## src/rtl/uarch_pkg.sv

```systemverilog
// Shared LSQ/memory types: request bundle, arbiter states, age compare.
// Default field widths match lsq_mem_arbiter's default ADDR_W/DATA_W.
package uarch_pkg;

    localparam int MEM_ADDR_W = 32;
    localparam int MEM_DATA_W = 32;

    typedef struct packed {
        logic                  we;
        logic [MEM_ADDR_W-1:0] addr;
        logic [MEM_DATA_W-1:0] wdata;
        logic [2:0]            funct3;
    } mem_req_t;

    typedef enum logic [1:0] {
        IDLE  = 2'd0,
        ISSUE = 2'd1,
        WAIT  = 2'd2,
        DRAIN = 2'd3
    } arb_state_e;

    // Age stamps are wrapping sequence numbers of width w (w <= 32).
    // a is older than b when (a - b) is negative as a w-bit signed value.
    function automatic logic is_older(logic [31:0] a, logic [31:0] b,
                                      int unsigned w);
        logic [31:0] d;
        d = (a - b) << (32 - w);
        return d[31];
    endfunction

endpackage

```

## src/rtl/lsq_age_pick.sv

```systemverilog
// Two-way age picker with starvation override; one-hot grant out.
// Ports: a_valid/a_age, b_valid/b_age, force_b, grant[0]=a, grant[1]=b.
module lsq_age_pick
    import uarch_pkg::*;
#(
    parameter int AGE_W = 8
) (
    input  logic             a_valid,
    input  logic [AGE_W-1:0] a_age,
    input  logic             b_valid,
    input  logic [AGE_W-1:0] b_age,
    input  logic             force_b,
    output logic [1:0]       grant
);

    logic a_old;

    assign a_old = is_older(32'(a_age), 32'(b_age), AGE_W);

    always_comb begin
        grant = 2'b00;
        if (a_valid && b_valid) begin
            grant = (force_b || !a_old) ? 2'b10 : 2'b01;
        end else if (a_valid) begin
            grant = 2'b01;
        end else if (b_valid) begin
            grant = 2'b10;
        end
    end

endmodule

```

## src/rtl/lsq_mem_arbiter.sv

```systemverilog
// Single D-cache port sequencer for LSQ loads and committed stores.
// Ports: clk, rst (async, active-high), flush; ld_req_* / st_req_* from
// LSQ and store queue; mem_req_* / mem_resp_* to the cache; ld_resp_*
// to CDB writeback. Define LSQ_ARB_PERF_EN to add perf_* counters.
module lsq_mem_arbiter
    import uarch_pkg::*;
#(
    parameter int ADDR_W       = 32,
    parameter int DATA_W       = 32,
    parameter int TAG_W        = 6,
    parameter int AGE_W        = 8,
    parameter int STARVE_LIMIT = 4
) (
    input  logic              clk,
    input  logic              rst,
    input  logic              flush,
    input  logic              ld_req_valid,
    output logic              ld_req_ready,
    input  logic [ADDR_W-1:0] ld_req_addr,
    input  logic [2:0]        ld_req_funct3,
    input  logic [TAG_W-1:0]  ld_req_tag,
    input  logic [AGE_W-1:0]  ld_req_age,
    input  logic              st_req_valid,
    output logic              st_req_ready,
    input  logic [ADDR_W-1:0] st_req_addr,
    input  logic [DATA_W-1:0] st_req_data,
    input  logic [2:0]        st_req_funct3,
    input  logic [AGE_W-1:0]  st_req_age,
    output logic              mem_req_valid,
    input  logic              mem_req_ready,
    output logic              mem_req_we,
    output logic [ADDR_W-1:0] mem_req_addr,
    output logic [DATA_W-1:0] mem_req_wdata,
    output logic [2:0]        mem_req_funct3,
    input  logic              mem_resp_valid,
    input  logic [DATA_W-1:0] mem_resp_rdata,
`ifdef LSQ_ARB_PERF_EN
    output logic [31:0]       perf_ld_grants,
    output logic [31:0]       perf_st_grants,
    output logic [31:0]       perf_stall_cycles,
`endif
    output logic              ld_resp_valid,
    output logic [TAG_W-1:0]  ld_resp_tag,
    output logic [DATA_W-1:0] ld_resp_data
);

    localparam int CNT_W = $clog2(STARVE_LIMIT + 1);
    localparam logic [CNT_W-1:0] LIMIT = CNT_W'(STARVE_LIMIT);

    arb_state_e        state_q;
    arb_state_e        state_d;
    mem_req_t          req_q;
    logic [TAG_W-1:0]  tag_q;
    logic              kill_q;
    logic [CNT_W-1:0]  starve_q;
    logic              resp_q;
    logic [TAG_W-1:0]  resp_tag_q;
    logic [DATA_W-1:0] resp_data_q;

    logic       idle;
    logic       is_ld;
    logic [1:0] grant;

    // No grants while reset is held so every output reads 0 in reset.
    assign idle  = (state_q == IDLE) && !rst && !flush;
    assign is_ld = !req_q.we;

    lsq_age_pick #(
        .AGE_W (AGE_W)
    ) u_pick (
        .a_valid (ld_req_valid && idle),
        .a_age   (ld_req_age),
        .b_valid (st_req_valid && idle),
        .b_age   (st_req_age),
        .force_b (starve_q == LIMIT),
        .grant   (grant)
    );

    assign ld_req_ready = grant[0];
    assign st_req_ready = grant[1];

    assign mem_req_valid  = (state_q == ISSUE);
    assign mem_req_we     = req_q.we;
    assign mem_req_addr   = req_q.addr;
    assign mem_req_wdata  = req_q.wdata;
    assign mem_req_funct3 = req_q.funct3;

    // A registered load result is squashed if flush lands on it.
    assign ld_resp_valid = resp_q && !flush;
    assign ld_resp_tag   = resp_tag_q;
    assign ld_resp_data  = resp_data_q;

    always_comb begin
        state_d = state_q;
        unique case (state_q)
            IDLE: begin
                if (|grant) state_d = ISSUE;
            end
            ISSUE: begin
                // The cache cannot retract an accepted load, so a killed
                // load still has to drain its response.
                if (mem_req_ready) begin
                    state_d = (is_ld && (kill_q || flush)) ? DRAIN : WAIT;
                end
            end
            WAIT: begin
                if (mem_resp_valid)      state_d = IDLE;
                else if (is_ld && flush) state_d = DRAIN;
            end
            DRAIN: begin
                if (mem_resp_valid) state_d = IDLE;
            end
            default: state_d = IDLE;
        endcase
    end

    always_ff @(posedge clk or posedge rst) begin
        if (rst) begin
            state_q     <= IDLE;
            req_q       <= '0;
            tag_q       <= '0;
            kill_q      <= 1'b0;
            starve_q    <= '0;
            resp_q      <= 1'b0;
            resp_tag_q  <= '0;
            resp_data_q <= '0;
        end else begin
            state_q <= state_d;

            if (grant[0]) begin
                req_q <= '{we: 1'b0, addr: ld_req_addr, wdata: '0,
                           funct3: ld_req_funct3};
                tag_q <= ld_req_tag;
            end else if (grant[1]) begin
                req_q <= '{we: 1'b1, addr: st_req_addr, wdata: st_req_data,
                           funct3: st_req_funct3};
            end

            if (|grant) begin
                kill_q <= 1'b0;
            end else if (state_q == ISSUE && is_ld && flush) begin
                kill_q <= 1'b1;
            end

            if (!st_req_valid || grant[1]) begin
                starve_q <= '0;
            end else if (grant[0] && starve_q != LIMIT) begin
                starve_q <= starve_q + 1'b1;
            end

            resp_q <= (state_q == WAIT) && mem_resp_valid && is_ld && !flush;
            if (state_q == WAIT && mem_resp_valid && is_ld) begin
                resp_tag_q  <= tag_q;
                resp_data_q <= mem_resp_rdata;
            end
        end
    end

`ifdef LSQ_ARB_PERF_EN
    always_ff @(posedge clk or posedge rst) begin
        if (rst) begin
            perf_ld_grants    <= '0;
            perf_st_grants    <= '0;
            perf_stall_cycles <= '0;
        end else begin
            if (grant[0]) perf_ld_grants <= perf_ld_grants + 1'b1;
            if (grant[1]) perf_st_grants <= perf_st_grants + 1'b1;
            if (state_q == ISSUE && !mem_req_ready) begin
                perf_stall_cycles <= perf_stall_cycles + 1'b1;
            end
        end
    end
`endif

endmodule

```

## config.mk

```make
export PLATFORM = ihp-sg13g2
export DESIGN_NAME = lsq_mem_arbiter
export DESIGN_NICKNAME = d
export VERILOG_FILES = /design/src/rtl/uarch_pkg.sv /design/src/rtl/lsq_age_pick.sv /design/src/rtl/lsq_mem_arbiter.sv
export SDC_FILE = /design/constraint.sdc
export NUM_CORES = 1
export LEC_CHECK = 0
export ABC_AREA = 1
export BUFFER_PORTS_ARGS = -buffer_cell sg13g2_buf_2
export CAP_MARGIN = 25
export CORE_ASPECT_RATIO = 0.7
export CORE_MARGIN = 24
export CORE_UTILIZATION = 50
export DETAILED_ROUTE_END_ITERATION = 10
export PLACE_DENSITY = 0.83
export REMOVE_ABC_BUFFERS = 1
export SETUP_SLACK_MARGIN = 0.2
export SYNTH_ARGS = -nofsm -noshare
export SYNTH_HDL_FRONTEND = slang
export SYNTH_SLANG_ARGS = --single-unit
```

## constraint.sdc

```tcl
create_clock -name clk -period 7.6 [get_ports clk]
set_input_delay 2.28 -clock clk [delete_from_list [all_inputs] [get_ports clk]]
set_output_delay 2.28 -clock clk [all_outputs]
set_load 0.005 [all_outputs]
```

==> results of run 1 <==
[cells by family after synthesis]
logic type / after synthesis / synth area share [%]
AOI/OAI and AO/OA: 42 / 3.65
xor gates and xnor gates: 1 / 0.136
buffers and inverters: 156 / 11.7
DFF: 119 / 54.8
muxes: 44 / 7.51
and+or+nand+nor: 266 / 22.2
[metrics by stage]
| step | hold slack, ns | cell area [um^2] |
|---|---|---|
| floorplan | 0.265 | 10100 |
| global placement | 0.281 | 13000 |
| detailed placement | 0.282 | 13000 |
| CTS | 0.291 | 14500 |
| global route | 0.303 | 14500 |
| finish | 0.289 | 14500 |
[critical path, cell delays in order]
cell and delay [ns]:
buf_2 0.07, inv_4 0.03, nor2_2 0.03, nor2_2 0.06
nand2_2 0.05, nand2_2 0.03, nand2_2 0.04, nand2_2 0.03
nand2_2 0.04, nand2_2 0.03, nand2_1 0.05, nand2_1 0.05
nand2_2 0.07, nand2_2 0.04, nand2_2 0.11, nand2_2 0.09
inv_2 0.05, buf_2 0.08
[flip-flops by register name, indices dropped and copies added, names as in the netlist]
signal / cells
starve_q: 3
mem_req_funct3: 3
tag_q: 6
ld_resp_data: 32
mem_req_we: 1
ld_resp_tag: 6
kill_q: 1
mem_req_wdata: 32
state_q: 2
resp_q: 1
mem_req_addr: 32
[final timing paths]
| path | to | slack (ns) |
|---|---|---|
| worst max register to register | mem_req_addr[24] | 5.63 |
| min in group asynchronous | kill_q | 2.24 |
| worst max-delay path | ld_req_ready | 2.09 |
| worst min register to register | mem_req_addr[10] | 0.29 |
| worst min-delay path | mem_req_addr[10] | 0.29 |
| max in group asynchronous | ld_resp_data[6] | 4.19 |
[layer usage]
metal	wire, um	GRT usage (%)
Metal3	13400	16.7
Metal4	250	0
Metal2	13800	21.6
Metal5	0	0
[final cells by class]
cell class / instances / area [um^2]
Clock buffer: 49 / 1500
Timing Repair Buffer: 331 / 2900
Fill cell: 945 / 5890
Multi-Input combinational cell: 353 / 3570
Clock inverter: 9 / 49.0
Sequential cell: 119 / 5830
Inverter: 122 / 684
[cell usage after synthesis, types with 8 or more instances]
| master | n | area share [%] |
|---|---|---|
| nand3_1 | 77 | 6.6 |
| mux2_1 | 44 | 7.5 |
| nand2_1 | 81 | 5.5 |
| dfrbpq_1 | 119 | 55 |
| inv_1 | 117 | 6.0 |
| nand2b_1 | 40 | 3.4 |
| buf_2 | 8 | 0.68 |
| buf_1 | 10 | 0.68 |
| nand2_2 | 48 | 4.9 |
| o21ai_1 | 36 | 3.1 |
[report_power, final]
part	switching, W	internal [W]
sequential	0.000100	0.00125
combinational	0.000263	0.000309
clock	0.000247	0.000626
==> metrics.cfg, run 1 <==
[setup_path]
critPathKind=in2out
required_ns=5.32
startpoint=ld_req_age[2]
critical_path_arrival_ns=3.23
reg2regPathDepth=11
crit_path_max_fanout=7
worstSetupEndpointType=primary output
cp-start-kind=input port
rr_startpoint=state_q[1]

[hold_path]
min_from=mem_req_addr[10]
hp-class=reg2reg
hold_depth=2

[sta]
period_minus_slack_ns=5.51
tightest_slew_ns=0.587
rsz0062_at_grt=no
skew_ns=0.00842
relSlewSlack_pct=76.6
setup_viol=0
finalSetupTns_ns=0
slew_viol_final=0
drv_fanout=1
hold_viol=0
fmax_mhz=182
fin_crit_sh_pct=72.5
worst_slack_ns=2.09

[place]
io_buffers=272
place_ws_ns=2.09
dp_cells=925
gp_congestion=0.595
hpwl_mm=22.3

[yosys]
synth_area_mm2=0.0106
synth_cell_types=25
avgSynthCellArea_um2=16.9
yosys_most_used_dff=dfrbpq_1
ys_seq_elements=119
synthCells=628
synth-seq-area-share_pct=54.8
yosysWarnings=1

[final_layout]
stdcell_count=983
final_cell_mix=272 x buf_2, 126 x inv_1, 119 x dfrbpq_1, 81 x nand2_1, 77 x nand3_1
finish.utilization_pct=71.2
area_growth_syn_to_layout_pct=36.6
layout-drive-gt1-share_pct=38.9
n_antenna_cell=0
layout_commonest_cell=buf_2
fin_nets=1139

[power]
ir_drop_v=0.00282
finalPower_w=0.00280
cellLeakagePower_nw=488
p_per_area_mw_per_mm2=192

[cts]
cts_tree=done
insertion_delay_ns=0.37
root_buffer=buf_8
post-cts-setup-buffers=0
clk_path_buf_depth=3
path_clk_slew_ns=0.02
cts.sinks=119
h-tree-depth=5
cts_buffers=49
cts-resized-gates=0
hold_buffers=0

[floorplan]
die_h_um=170
coreArea_mm2=0.0204
rows=31
io-pin-count=273
taps=0
die_area_mm2=0.0378
die_x_um=222
start_util_pct=52.1

[drt]
dr.pass1.iters=6
drc_errors=0
num_vias=5087
wire_per_inst_um=27.9
wl_mm=27.4
drt_iter0_markers=246
postRouteAntennaNets=0
via_per_inst=5.17

[global_routing]
grt_max_degree=17
grt_overflow=0
grt_pass1_wl_mm=39.9
grt_antenna_before_repair=0
grt_pass1_vias=5650
grtUsageTotal_pct=9.46

[outcome]
failed_checks=max-fanout violations
status=finished, violations left

[run]
max-cap-violations=0

Note: power is estimated with default switching activity, not from simulation.
==> run 2, diff against run 1 <==
--- a/config.mk
+++ b/config.mk
@@ -10,9 +10,9 @@
 export CAP_MARGIN = 25
 export CORE_ASPECT_RATIO = 0.7
 export CORE_MARGIN = 24
-export CORE_UTILIZATION = 50
+export CORE_UTILIZATION = 45
 export DETAILED_ROUTE_END_ITERATION = 10
-export PLACE_DENSITY = 0.83
+export PLACE_DENSITY = 0.79
 export REMOVE_ABC_BUFFERS = 1
 export SETUP_SLACK_MARGIN = 0.2
 export SYNTH_ARGS = -nofsm -noshare
==> constraint.sdc (replaced) <==
create_clock -name clk -period 4.9 [get_ports clk]
set_input_delay 1.47 -clock clk [delete_from_list [all_inputs] [get_ports clk]]
set_output_delay 1.47 -clock clk [all_outputs]
set_load 0.005 [all_outputs]
==> metrics.cfg, run 2 (synthesis results as in run 1) <==
[outcome]
status=finished, violations left
failed_checks=max-fanout violations

[setup_path]
critical_path_arrival_ns=2.44  ; -0.79 ns
worst_path_largest_cell_delay_ns=0.13  ; +0.02 ns
required_ns=3.43  ; -1.89 ns
worstPathCellList=buf_2, inv_4, nor2_2, nor2_2, nand2_2, nand2_2, nand2_2, nand2_2, nand2_2, nand2_2, nand3_1, nand2_2, nand2_2, nand2_2, nand2_2, inv_2, buf_2
crit_path_max_fanout=6  ; -1
critPathKind=in2out
cp-start-kind=input port
slowest_stage=nand2_2
crit_path_frequent_cell=nand2_2
worstSetupEndpointType=primary output

[sta]
setup_viol=0  ; unchanged
drv_fanout=1  ; unchanged
finalSetupTns_ns=0  ; unchanged
fmax_mhz=256
skew_ns=0.0126  ; +0.00413 ns
rsz0062_at_grt=no
fin_crit_sh_pct=79.9
tightest_slew_ns=0.595  ; +0.00834 ns
hold_viol=0  ; unchanged
slew_viol_final=0  ; unchanged
relSlewSlack_pct=76.3  ; -0.33 points
period_minus_slack_ns=3.91

[cts]
insertion_delay_ns=0.37  ; about the same
cts_tree=done
cts_buffers=49  ; unchanged
hold_buffers=0  ; unchanged
cts-resized-gates=0  ; unchanged
h-tree-depth=5  ; unchanged
clk_path_buf_depth=3  ; unchanged
root_buffer=buf_8
path_clk_slew_ns=0.02  ; about the same
cts.sinks=119  ; unchanged
post-cts-setup-buffers=0  ; unchanged

[drt]
drc_errors=0  ; unchanged
wl_mm=28.1  ; +2.3%
postRouteAntennaNets=0  ; unchanged
num_vias=5151  ; +1.3%
via_per_inst=5.21  ; +0.75%
dr.pass1.iters=4  ; -2
wire_per_inst_um=28.4  ; +1.8%
drt_iter0_markers=198  ; -20%

[power]
switchingPower_w=0.000950  ; +56%
cellLeakagePower_nw=635  ; +30%
finalPower_w=0.00434  ; +55%
clockPowerShare_pct=31.2  ; about the same
switching_share_pct=21.9  ; +0.091 points
internal_power_w=0.00339  ; +55%
p_per_area_mw_per_mm2=298  ; +55%
ir_drop_v=0.00957  ; +240%
combPwrFrac_pct=20.5  ; about the same
p_seq_share_pct=48.4  ; about the same

[final_layout]
area_growth_syn_to_layout_pct=37.0
layout_commonest_cell=buf_2
n_antenna_cell=0  ; unchanged
final_cell_mix=272 x buf_2, 126 x inv_1, 119 x dfrbpq_1, 81 x nand2_1, 77 x nand3_1
layout-drive-gt1-share_pct=38.7  ; -0.20 points
fillCellCount=1164  ; +23%
fin_nets=1144  ; +0.44%
seq_area_mm2=0.00583  ; unchanged
multiInputGateArea_mm2=0.00357  ; unchanged
final_cell_area_mm2=0.0146  ; +0.25%

[place]
gp_congestion=0.615  ; +3.4%
io_buffers=272  ; unchanged
hpwl_mm=22.9  ; +2.7%
place_area_mm2=0.0130  ; +0.28%

[floorplan]
taps=0  ; unchanged
io-pin-count=273  ; unchanged
die_h_um=177  ; +3.9%
coreArea_mm2=0.0229  ; +12%
rows=33  ; +6.5%
die_area_mm2=0.0409  ; +8.3%
die_x_um=232  ; +4.2%
start_util_pct=46.5  ; -5.6 points

[hold_path]
hp-class=reg2reg

[global_routing]
grtUsageTotal_pct=8.95  ; -0.52 points
grt_antenna_before_repair=0  ; unchanged
grt_max_degree=17  ; unchanged
grt_overflow=0  ; unchanged
grt_pass1_vias=5674  ; +0.42%
grt_pass1_wl_mm=41.0  ; +2.7%

[run]
max-cap-violations=0  ; unchanged

[run 2: critical path, delay by kind of cell]
family,cells,cell delay [ns]
buf+inv,4,0.25
simple gates,13,0.72
[run 2: final timing paths]
check / from / end / slack (ns) / cells after the start
max in group asynchronous: rst / mem_req_addr[6] / 2.31 / 7
min in group asynchronous: rst / ld_resp_tag[4] / 1.45 / 2
max reg2reg: state_q[1] / mem_req_wdata[7] / 3.07 / 9
max: ld_req_age[2] / ld_req_ready / 0.99 / 17
min reg2reg: kill_q / kill_q / 0.29 / 2
min: kill_q / kill_q / 0.29 / 2
[run 2: metrics by stage]
step	hold WS, ns	utilization, %	cells	worst slack [ns]
CTS	0.292	63.7	988	0.967
global placement	0.282	56.9	930	1.02
finish	0.290	63.7	988	0.987
floorplan	0.265	-	594	-1.50
detailed placement	0.284	56.9	930	0.977
global route	0.306	63.7	988	0.866
[run 2: cell type report]
cell class,instances,share of cell area (%)
timing repair buffer,336,20.1
clock buffer,49,10.3
multi-input combinational,353,24.5
clock inverter,9,0.336
inverter,122,4.70
sequential,119,40.0
[run 2: power by group through the flow]
stage	Clock [W]	Sequential (W)	Combinational [W]
2_1_floorplan	0	0.00209	0.000399
3_3_place_gp	0	0.00209	0.000880
3_5_place_dp	0	0.00210	0.000898
4_1_cts	0.00136	0.00210	0.000904
5_1_grt	0.00141	0.00214	0.000984
6_report	0.00135	0.00210	0.000889
[run 2: layer usage]
metal	up-vias	wire, um	GRT usage (%)
Metal1	2750	-	-
Metal2	2345	13900	20.1
Metal3	56	13900	16.1
Metal4	0	271	0.0108
Metal5	-	0	0
